`src/rtl/hit_judge_pkg.sv`:
```
// Shared definitions for the hit judge: lane count, parameter defaults,
// judge FSM encoding and a lane-to-one-hot helper.
package hit_judge_pkg;

  localparam int unsigned NUM_LANES               = 4;
  localparam int unsigned DEBOUNCE_CYCLES_DEFAULT = 250000;
  localparam int unsigned MAX_MISSES_DEFAULT      = 3;

  typedef enum logic [1:0] {
    StIdle   = 2'd0,
    StArmed  = 2'd1,
    StJudged = 2'd2,
    StOver   = 2'd3
  } judge_state_e;

  // One-hot key pattern that a correct single-key press must match.
  function automatic logic [NUM_LANES-1:0] lane_onehot(input logic [1:0] lane);
    logic [NUM_LANES-1:0] oh;
    oh       = '0;
    oh[lane] = 1'b1;
    return oh;
  endfunction

endpackage

```
`src/rtl/key_sync_debounce.sv`:
```
// Per-key front end: 2-flop synchronizer, falling-edge detect on the
// active-low button, and a lockout counter that swallows bounce edges.
module key_sync_debounce #(
  parameter int unsigned DEBOUNCE_CYCLES = 8
) (
  input  logic clk,
  input  logic rst,
  input  logic key_n,
  output logic press
);

  localparam int unsigned CntW = (DEBOUNCE_CYCLES > 1) ? $clog2(DEBOUNCE_CYCLES + 1) : 1;

  logic [1:0]      sync_q;
  logic            prev_q;
  logic [CntW-1:0] lock_q;
  logic            fall;

  // Synchronize the button and keep one older sample for edge detection.
  // All flops clear to 0, so no falling edge can appear until a real high
  // sample has passed through both synchronizer stages.
  always_ff @(posedge clk or posedge rst) begin
    if (rst) begin
      sync_q <= 2'b00;
      prev_q <= 1'b0;
    end else begin
      sync_q <= {sync_q[0], key_n};
      prev_q <= sync_q[1];
    end
  end

  assign fall  = prev_q & ~sync_q[1];
  assign press = fall & (lock_q == '0);

  // Lockout: reload on an accepted press, then count down to zero.
  always_ff @(posedge clk or posedge rst) begin
    if (rst) begin
      lock_q <= '0;
    end else if (press) begin
      lock_q <= CntW'(DEBOUNCE_CYCLES);
    end else if (lock_q != '0) begin
      lock_q <= lock_q - CntW'(1);
    end
  end

endmodule

```
`src/rtl/hit_judge.sv`:
```
// Rhythm-game hit judge: synchronizes the beat clock and keys, latches the
// beat's target, judges the first press of each beat and publishes the
// result one beat later alongside a saturating miss counter.
module hit_judge
  import hit_judge_pkg::*;
#(
  parameter int unsigned DEBOUNCE_CYCLES = DEBOUNCE_CYCLES_DEFAULT,
  parameter int unsigned MAX_MISSES      = MAX_MISSES_DEFAULT
) (
  input  logic                 CLOCK_50,
  input  logic                 reset,
  input  logic                 game_clock,
  input  logic                 running,
  input  logic [NUM_LANES-1:0] KEY,
  input  logic [1:0]           target_lane,
  input  logic                 target_valid,
  output logic                 correct_key_pressed,
  output logic [1:0]           miss_count,
  output logic                 game_over,
  output logic [NUM_LANES-1:0] LEDR
);

  localparam logic [1:0] MissMax = 2'(MAX_MISSES);

  logic [NUM_LANES-1:0] press;
  logic [1:0]           gc_sync_q;
  logic                 gc_prev_q;
  logic                 beat;

  judge_state_e         state_q, state_d;
  logic [1:0]           lane_q, lane_d;
  logic                 valid_q, valid_d;
  logic                 pressed_q, pressed_d;
  logic                 hit_q, hit_d;
  logic                 ckp_q, ckp_d;
  logic [1:0]           miss_q, miss_d;
  logic [NUM_LANES-1:0] led_q, led_d;

  logic                 any_press;
  logic [1:0]           eff_lane;
  logic                 eff_valid;
  logic                 press_hit;
  logic                 ending_miss;

  for (genvar g = 0; g < NUM_LANES; g++) begin : g_key
    key_sync_debounce #(
      .DEBOUNCE_CYCLES(DEBOUNCE_CYCLES)
    ) u_key (
      .clk  (CLOCK_50),
      .rst  (reset),
      .key_n(KEY[g]),
      .press(press[g])
    );
  end

  // Synchronize the beat clock; a beat boundary is its synchronized rising edge.
  always_ff @(posedge CLOCK_50 or posedge reset) begin
    if (reset) begin
      gc_sync_q <= 2'b00;
      gc_prev_q <= 1'b0;
    end else begin
      gc_sync_q <= {gc_sync_q[0], game_clock};
      gc_prev_q <= gc_sync_q[1];
    end
  end

  assign beat      = gc_sync_q[1] & ~gc_prev_q;
  assign any_press = |press;
  // A press coinciding with a boundary belongs to the beat that is starting.
  assign eff_lane    = beat ? target_lane  : lane_q;
  assign eff_valid   = beat ? target_valid : valid_q;
  assign press_hit   = eff_valid && (press == lane_onehot(eff_lane));
  assign ending_miss = pressed_q ? ~hit_q : valid_q;

  // Judge FSM next-state, beat bookkeeping and output register inputs.
  always_comb begin
    state_d   = state_q;
    lane_d    = lane_q;
    valid_d   = valid_q;
    pressed_d = pressed_q;
    hit_d     = hit_q;
    ckp_d     = ckp_q;
    miss_d    = miss_q;
    led_d     = led_q;

    unique case (state_q)
      StIdle: begin
        ckp_d = 1'b0;
        if (running && beat) begin
          state_d   = StArmed;
          lane_d    = target_lane;
          valid_d   = target_valid;
          pressed_d = 1'b0;
          hit_d     = 1'b0;
          if (any_press) begin
            state_d   = StJudged;
            pressed_d = 1'b1;
            hit_d     = press_hit;
            led_d     = press;
          end
        end
      end

      StArmed, StJudged: begin
        if (!running) begin
          // Leaving the game drops any half-finished beat without scoring it.
          state_d   = StIdle;
          ckp_d     = 1'b0;
          pressed_d = 1'b0;
          hit_d     = 1'b0;
        end else begin
          if (beat) begin
            ckp_d = pressed_q & hit_q;
            if (ending_miss && (miss_q < MissMax)) begin
              miss_d = miss_q + 2'd1;
            end
            lane_d    = target_lane;
            valid_d   = target_valid;
            pressed_d = 1'b0;
            hit_d     = 1'b0;
            state_d   = StArmed;
          end
          if (any_press) begin
            led_d = press;
            if (state_d == StArmed) begin
              state_d   = StJudged;
              pressed_d = 1'b1;
              hit_d     = press_hit;
            end
          end
          if (miss_d == MissMax) begin
            state_d = StOver;
            ckp_d   = 1'b0;
          end
        end
      end

      StOver: begin
        ckp_d = 1'b0;
      end
    endcase
  end

  // State and output registers; reset clears everything at once.
  always_ff @(posedge CLOCK_50 or posedge reset) begin
    if (reset) begin
      state_q   <= StIdle;
      lane_q    <= 2'd0;
      valid_q   <= 1'b0;
      pressed_q <= 1'b0;
      hit_q     <= 1'b0;
      ckp_q     <= 1'b0;
      miss_q    <= 2'd0;
      led_q     <= '0;
    end else begin
      state_q   <= state_d;
      lane_q    <= lane_d;
      valid_q   <= valid_d;
      pressed_q <= pressed_d;
      hit_q     <= hit_d;
      ckp_q     <= ckp_d;
      miss_q    <= miss_d;
      led_q     <= led_d;
    end
  end

  assign correct_key_pressed = ckp_q;
  assign miss_count          = miss_q;
  assign game_over           = (state_q == StOver);
  assign LEDR                = led_q;

endmodule
```
`config.mk`:
```
export PLATFORM = ihp-sg13g2
export DESIGN_NAME = hit_judge
export DESIGN_NICKNAME = d
export VERILOG_FILES = /design/src/rtl/hit_judge_pkg.sv /design/src/rtl/key_sync_debounce.sv /design/src/rtl/hit_judge.sv
export SDC_FILE = /design/constraint.sdc
export NUM_CORES = 1
export LEC_CHECK = 0
export BUFFER_PORTS_ARGS = -buffer_cell sg13g2_buf_2
export CAP_MARGIN = 40
export CORE_AREA = 20 20 186 123
export CTS_BUF_LIST = sg13g2_buf_4 sg13g2_buf_8
export DETAILED_ROUTE_END_ITERATION = 8
export DIE_AREA = 0 0 206 143
export GPL_TIMING_DRIVEN = 0
export MAX_ROUTING_LAYER = Metal4
export PLACE_DENSITY = 0.72
export SYNTH_ARGS = -nofsm -noshare
export SYNTH_HDL_FRONTEND = slang
export SYNTH_SLANG_ARGS = --single-unit
```
`constraint.sdc`:
```
create_clock -name CLOCK_50 -period 1.9 [get_ports CLOCK_50]
set_input_delay 0.095 -clock CLOCK_50 [delete_from_list [all_inputs] [get_ports CLOCK_50]]
set_output_delay 0.095 -clock CLOCK_50 [all_outputs]
set_load 0.01 [all_outputs]
```
# Yosys cells after proc, flatten, opt, wreduce, memory -nomap -nowiden
# Index checks and enable logic that the tools add are counted.
[word_totals]
register_bits = 101
out_inout_bits = 8
wordCells = 134
inputBits = 11
[op_classes]
n_eq_ne = 9
addsub = 5
magnitude_cmp = 3
reduce_logical = 24
bitwise_logic = 16
n_mux = 55
[op_table]
columns = ["operator", "n"]
rows = [
  ["$mux 18", 8],
  ["$logic_not 18->1", 4],
  ["$reduce_bool 18->1", 4],
  ["$sub 18x1->18 const B", 4],
  ["$mux 2", 16],
  ["$mux 1", 20],
  ["$mux 4", 3],
  ["$and 1x1->1", 10],
  ["$reduce_bool 2->1", 5],
  ["$pmux 1 s2", 4],
  ["$pmux 2 s2", 2],
  ["$pmux 4 s2", 1],
  ["$eq 2x2->1 const B", 3],
  ["$not 1->1", 6],
  ["$eq 2x1->1 const B", 2],
  ["$eq 4x4->1", 1],
  ["$logic_and 1x1->1", 4],
  ["$ne 2x2->1 const B", 2],
  ["$ne 4x4->1 const B", 1],
  ["$reduce_and 2->1", 2],
  ["$reduce_or 2->1", 2],
  ["$reduce_or 4->1", 1],
  ["$lt 2x3->1 const B", 1],
  ["$reduce_and 3->1", 1],
  ["5 further kinds", 5],
]

# Longest topological paths before layout
# Gate-level depths: netlist of the first run.
[logic_depth]
depth_word = 13
ltp_mapped = 8
depth_no_buf = 7

# Modules after synthesis
# From an unflattened synthesis of the first run, not the netlist that was laid out.
[hier_totals]
hier_cells = 486
area_unflattened_um2 = 8972.2
[by_module_without_submodules]
columns = ["module", "area_per_inst_um2", "cells_each", "seq_area_each_um2", "instances"]
rows = [
  ["key_sync_debounce (g_key[0].u_key ...)", 1796.3, 94, 1028.8, 3],
  ["key_sync_debounce (g_key[3].u_key)", 1801.7, 91, 1028.8, 1],
  ["hit_judge", 1781.7, 113, 832.8, 1],
]

# Worst setup path after synthesis of the first run
# No wires, ideal clock.
[synth_path]
path_type = "reg-to-reg"
start = "register g_key[0].u_key.lock_q[4]"
end = "register g_key[0].u_key.lock_q[7]"
arrival_time_ps = 1247
period_less_slack_ps = 1375
n_path_buf = 0
required_ps = 1772
stages_incl_launch_ff = 8
setup_time_ps = 128
path_slack_ps = 525
cell_sequence = "dfrbpq_1 > nor4_2 > nand3_1 > nor4_2 > and2_2 > nand2b_1 > nor4_2 > xor2_1"
[synth_via]
elab_chain_len = 3
word_cells_on_any_way = 7
classes_between = "add/sub (1); mux (2); bitwise (1); reduce/logical (3)"
[synth_rtl]
columns = ["item", "line_no", "source"]
rows = [
  ["start: declaration", "key_sync_debounce.sv:16", "logic [CntW-1:0] lock_q;"],
  ["start signal: assignment", "key_sync_debounce.sv:40", "lock_q <= CntW'(DEBOUNCE_CYCLES);"],
  ["start signal: assignment", "key_sync_debounce.sv:42", "lock_q <= lock_q - CntW'(1);"],
  ["$sub 18x1->18 / $logic_not 18->1 (equally long branches)", "key_sync_debounce.sv:42, key_sync_debounce.sv:33", ""],
  ["$mux 18 / $and 1x1->1 (equally long branches)", "key_sync_debounce.sv:41, key_sync_debounce.sv:33", ""],
  ["$mux 18 / $reduce_bool 2->1 (equally long branches)", "n/a", ""],
]
# Parallel ways exist; a longest one is shown, timed or not. The select of a mux whose other input is x is not followed.
# A chain may end at the register's enable or synchronous reset.

# Worst setup path after layout of the first run
# Same ends and word-level chain as after synthesis.

==> results of run 1 <==
timing repair:
item | CTS | global route
setup endpoints to repair | 0 | 0
hold buffers | 5 | 0
endpoints found under the hold margin | 5 | 0
logic make-up (layout without fill, tap and decap cells):
kind of cell	count (synthesis)	count (layout)	share of synthesized area (%)
flops	101	101	61.2
simple gates	182	182	21.5
xor+xnor	43	43	7.72
mux	8	8	1.80
compound gates	56	56	6.84
buf+inv	12	85	0.898
state kept, by name, summed over array words and instances, names as in the netlist, 2 cells and up:
signal and cells:
miss_count 2, g_key.u_key.sync_q 8, LEDR 4, g_key.u_key.lock_q 72, g_key.u_key.prev_q 4, state_q 2
lane_q 2, gc_sync_q 2
layout by cell type (no fill, tap or decap), types with 4 or more instances in the layout:
cell type / netlist / final
or3_1: 9 / 9
nor2_1: 27 / 27
buf_1: 4 / 27
buf_2: 0 / 17
a22oi_1: 4 / 4
inv_1: 8 / 18
nor4_1: 13 / 13
nand2_1: 32 / 32
or2_1: 6 / 6
nor2b_1: 12 / 12
nand2b_1: 20 / 20
dlygate4sd3_1: 0 / 5
nor3_1: 27 / 27
nor4_2: 6 / 6
and2_1: 7 / 7
dfrbpq_1: 101 / 101
buf_8: 0 / 17
xnor2_1: 14 / 14
xor2_1: 29 / 29
and3_1: 6 / 6
nand3_1: 8 / 8
mux2_1: 8 / 8
or4_1: 6 / 6
a21oi_1: 12 / 12
o21ai_1: 30 / 30
a21o_1: 9 / 9
metrics by stage:
| step | area (µm²) | std cells |
|---|---|---|
| 6_report | 8950 | 475 |
| 3_5_place_dp | 8410 | 442 |
| 4_1_cts | 8950 | 475 |
| 5_1_grt | 8950 | 475 |
| 3_3_place_gp | 8240 | 419 |
| 2_1_floorplan | 8080 | 402 |
cell type report:
| class | instances | area, µm² | area share (%) |
|---|---|---|---|
| Inverter | 8 | 45.4 | 0.507 |
| Timing Repair Buffer | 45 | 403 | 4.50 |
| Clock inverter | 11 | 59.9 | 0.669 |
| Clock buffer | 17 | 401 | 4.48 |
| Multi-Input combinational cell | 289 | 3060 | 34.2 |
| Sequential cell | 101 | 4950 | 55.3 |
| Buffer | 4 | 29.0 | 0.324 |
path summary, 6_finish.rpt:
check	startpoint	end	slack (ns)	cells past startpoint
setup / recovery	g_key[0].u_key.lock_q[4]	g_key[0].u_key.lock_q[7]	0.18	7
hold / removal	running	state_q[0]	0.07	2
setup reg to reg	g_key[0].u_key.lock_q[4]	g_key[0].u_key.lock_q[7]	0.18	7
hold reg to reg	g_key[0].u_key.sync_q[0]	g_key[0].u_key.sync_q[1]	0.19	0
max in group asynchronous	reset	g_key[0].u_key.lock_q[11]	1.24	5
min in group asynchronous	reset	g_key[2].u_key.lock_q[17]	0.34	4
routing by layer:
| metal | up-vias | GRT usage [%] | routed length, µm |
|---|---|---|---|
| Metal5 | - | - | 0 |
| Metal4 | 0 | 0 | 218 |
| Metal3 | 29 | 9.64 | 5510 |
| Metal2 | 1394 | 12.6 | 5470 |
| Metal1 | 1619 | - | - |
worst max-delay path, cell delays in order, from the launching register on:
cell,delay (ns)
dfrbpq_1,0.23
nor4_2,0.24
nand3_1,0.29
nor4_2,0.32
and2_2,0.22
nand2b_1,0.12
nor4_2,0.05
xor2_1,0.10
power breakdown:
part	switching [mW]	internal, mW
Sequential	0.303	3.59
Clock	0.528	0.670
Combinational	0.246	0.348
Total	1.08	4.60
==> results.yml, run 1 <==
run_status:
  outcome: "finished, violations left"
  violations: "fanout limit"
pwr:
  leakagePower_nw: 507
  p_per_area_mw_per_mm2: 635
  ir_worst_vdd_v: 0.00677
  p_total_mw: 5.68
timing:
  fin_crit_ns: 1.72
  drv_fanout: 1
  finalSetupTns_ns: 0
  hold_violations: 0
  clock_skew_ns: 0.00549
  hold_slack_ns: 0.0685
  worst_slew_pin_slew_ns: 0.334
  maxSlewViolCount: 0
  clock.fmax_mhz: 583
  maxSlewHeadroom_pct: 86.7
  finalCritPeriodShare_pct: 90.3
  setup_slack_ns: 0.185
  rsz0062_at_grt: "no"
  setup_violations: 0
routing:
  dr_total_vias: 3042
  finalWirelength_um: 11200
  drc: 0
  dr.pass1.iters: 4
  drt-vias-per-instance: 6.40
  ant_nets: 0
  wl_per_cell_um: 23.6
  drt_iter0_markers: 152
floorplan:
  die-height_um: 143
  die_width_um: 206
  io_pins: 19
  start_util_pct: 49.7
  core-area_mm2: 0.0163
  dieArea_mm2: 0.0295
  rows: 26
  taps: 0
clock_tree:
  cts_setup_buffers: 0
  root_buffer: "buf_8"
  clk_pin_slew_ns: 0.03
  cts_resized: 0
  cts_tree: "built"
  clock_sinks: 101
  clock_latency_ns: 0.23
  htree_levels: 4
  numCtsBuffers: 17
  clk_path_buf_depth: 2
synthesis:
  ys_ff_latch: 101
  synth_area_mm2: 0.00808
  synth_top_area_cell: "dfrbpq_1"
  syn_avg_cell_area_um2: 20.1
  ys_warn_count: 1
  yosys.cell_types.count: 27
  ys_top_cells_by_area: "dfrbpq_1 61%, xor2_1 5.2%, o21ai_1 3.4%"
  ys_seq_area_share_pct: 61.2
  synth_most_common_cell: "dfrbpq_1"
  synth_commonest_cells: "101 x dfrbpq_1, 32 x nand2_1, 30 x o21ai_1"
  synthFlopType: "dfrbpq_1"
  yosysTopAreaCellShare_pct: 61.2
  syn_inst: 402
  synth_nets: 413
setup_path:
  critical_path_required_ns: 2.01
  end_kind: "flop"
  path_class: "reg -> reg"
  cp-start-kind: "flop"
  cp_data_arrival_time_ns: 1.82
  crit_fanout: 6
job:
  maxCapViolCount: 0
finish:
  fillers: 873
  drive_above_1_share_pct: 9.05
  nets: 477
  area_delta_synth_final_pct: 10.7
  diodes: 0
  fin_util_pct: 55.0
min_path:
  min_path_type: "in -> reg"
grt:
  grt_start_max_net_pins: 17
  grt_pass1_vias: 3226
  grt_overflow_total: 0
  grt_pass1_wl_um: 18500
  track_usage_pct: 7.63
  antenna_found_initial: 0
place:
  gp_congestion: 0.568
  dp_worst_setup_slack_ns: 0.179
  port_buffers: 17
  dp_hpwl_um: 8100
No activity file was read; power rests on OpenSTA's default activity.
==> run 2, diff against run 1 <==
--- a/config.mk
+++ b/config.mk
@@ -9,11 +9,12 @@
 export CAP_MARGIN = 40
 export CORE_AREA = 20 20 186 123
 export CTS_BUF_LIST = sg13g2_buf_4 sg13g2_buf_8
+export CTS_CLUSTER_DIAMETER = 50
 export DETAILED_ROUTE_END_ITERATION = 8
 export DIE_AREA = 0 0 206 143
 export GPL_TIMING_DRIVEN = 0
 export MAX_ROUTING_LAYER = Metal4
-export PLACE_DENSITY = 0.72
+export PLACE_DENSITY = 0.8
 export SYNTH_ARGS = -nofsm -noshare
 export SYNTH_HDL_FRONTEND = slang
 export SYNTH_SLANG_ARGS = --single-unit
==> run 2 against run 1 <==
Effect of this change:
- the flow still finishes with violations (fanout limit)
- sequential share of layout area is essentially flat
- global-route usage grew 0.20 points
- flip-flop and latch count is the same
- cell area is essentially flat
- critical path type unchanged
- largest power group unchanged
- highest routed layer unchanged
==> results.yml, run 2 (synthesis results as in run 1) <==
pwr:
  p_per_area_mw_per_mm2: 633
  switching_share_pct: 18.8
  leakagePower_nw: 511
  power_frac_seq_pct: 68.8
  pwr-share-comb_pct: 10.4
  p_sw_mw: 1.07
  ir_worst_vdd_v: 0.0101
  p_clk_share_pct: 20.8
  intPower_mw: 4.61
timing:
  hold_slack_ns: 0.0680
  finalSetupTns_ns: 0
  finalCritPeriodShare_pct: 86.5
  drv_fanout: 1
  clock.fmax_mhz: 608
  fin_crit_ns: 1.64
  setup_violations: 0
  clock_skew_ns: 0.00543
  hold_violations: 0
  maxSlewViolCount: 0
  maxSlewHeadroom_pct: 85.0
  rsz0062_at_grt: "no"
  worst_slew_pin_slew_ns: 0.376
clock_tree:
  clock_sinks: 101
  htree_levels: 4
  cts_hold_buf: 5
  clk_pin_slew_ns: 0.03
  clk_path_buf_depth: 2
  cts_resized: 0
  numCtsBuffers: 17
  cts_setup_buffers: 0
  root_buffer: "buf_8"
  clock_latency_ns: 0.23
  cts_tree: "built"
setup_path:
  crit_family: "simple AND/OR/NAND/NOR gates"
  cp_slowest_cell: "nor4_2"
  path_class: "reg -> reg"
  max_stage_delay_ns: 0.31
  end_kind: "flop"
  crit_buf_inv: 0
  crit_top_cell: "nor4_2"
  cp-start-kind: "flop"
  cp_data_arrival_time_ns: 1.75
  crit_fanout: 6
  cp_cell_sequence: "nor4_2, nand3_1, nor4_2, and2_2, nand2b_1, nor4_2, xor2_1"
  critical_path_required_ns: 2.00
finish:
  nets: 478
  layout_commonest_cell: "dfrbpq_1"
  area_delta_synth_final_pct: 10.8
  top_regs: "g_key.u_key.lock_q x72, g_key.u_key.sync_q x8"
  final_cell_area_mm2: 0.00896
  drive_above_1_share_pct: 9.03
  largest-register: "g_key.u_key.lock_q"
  final_cells: 476
  largest_register_ffs: 72
  diodes: 0
  fillers: 844
  layout_common_cells: "101 x dfrbpq_1, 32 x nand2_1, 30 x o21ai_1, 29 x xor2_1, 28 x buf_1"
floorplan:
  taps: 0
  start_util_pct: 49.7
  dieArea_mm2: 0.0295
  die-height_um: 143
  core-area_mm2: 0.0163
  die_width_um: 206
  io_pins: 19
  rows: 26
job:
  maxCapViolCount: 0
place:
  port_buffers: 17
  placed_area_mm2: 0.00841
  gp_congestion: 0.571
  dp_hpwl_um: 8670
  dp_cells: 443
routing:
  finalWirelength_um: 11500
  dr.pass1.iters: 4
  dr_total_vias: 3074
  wl_per_cell_um: 24.2
  drt_iter0_markers: 134
  drc: 0
  drt-vias-per-instance: 6.46
  ant_nets: 0
grt:
  grt_pass1_wl_um: 19000
  grt_pass1_vias: 3236
  grt_overflow_total: 0
  track_usage_pct: 7.82
  antenna_found_initial: 0
  grt_start_max_net_pins: 17
run_status:
  outcome: "finished, violations left"
  violations: "fanout limit"
min_path:
  min_path_type: "in -> reg"
==> run 2: path summary, 6_finish.rpt <==
check                                              start                        end  slack, ns  depth (start not counted)
worst max register to register  g_key[0].u_key.lock_q[4]   g_key[0].u_key.lock_q[7]       0.26                          7
min in group asynchronous                          reset   g_key[3].u_key.lock_q[9]       0.33                          4
max in group asynchronous                          reset  g_key[1].u_key.lock_q[15]       1.04                          6
worst min register to register  g_key[2].u_key.sync_q[0]   g_key[2].u_key.sync_q[1]       0.19                          0
worst min-delay path                      target_lane[1]                  lane_q[1]       0.07                          2
worst max-delay path            g_key[0].u_key.lock_q[4]   g_key[0].u_key.lock_q[7]       0.26                          7
==> run 2: layout make-up <==
class | instances | area (µm²) | area share (%)
Sequential cell | 101 | 4950 | 55.2
Buffer | 4 | 29.0 | 0.324
Timing Repair Buffer | 46 | 410 | 4.58
Clock inverter | 11 | 59.9 | 0.669
Inverter | 8 | 45.4 | 0.506
Clock buffer | 17 | 401 | 4.48
Multi-Input combinational cell | 289 | 3060 | 34.2
==> run 2: metal layers <==
metal | routed length, µm | vias up | track usage (%) | share of wire, %
Metal5 | 0 | - | - | 0
Metal4 | 133 | 0 | 0 | 1.2
Metal3 | 5420 | 32 | 9.51 | 47
Metal2 | 5980 | 1413 | 13.4 | 52
Metal1 | - | 1629 | - | -
==> run 2: per-stage QoR <==
| step | setup WS, ns | util (%) | total power [mW] |
|---|---|---|---|
| floorplan | 0.525 | - | 4.33 |
| CTS | 0.257 | 55.0 | 5.71 |
| finish | 0.256 | 55.0 | 5.67 |
| global route | 0.0924 | 55.0 | 5.89 |
| global placement | 0.305 | 50.6 | 4.45 |
| detailed placement | 0.264 | 51.7 | 4.51 |
==> run 2: power by group through the flow <==
stage	Sequential [mW]	Clock (mW)	Combinational [mW]
finish	3.90	1.18	0.590
global route	3.95	1.28	0.662
floorplan	3.85	0	0.480
detailed placement	3.92	0	0.588
global placement	3.91	0	0.546
CTS	3.91	1.21	0.596
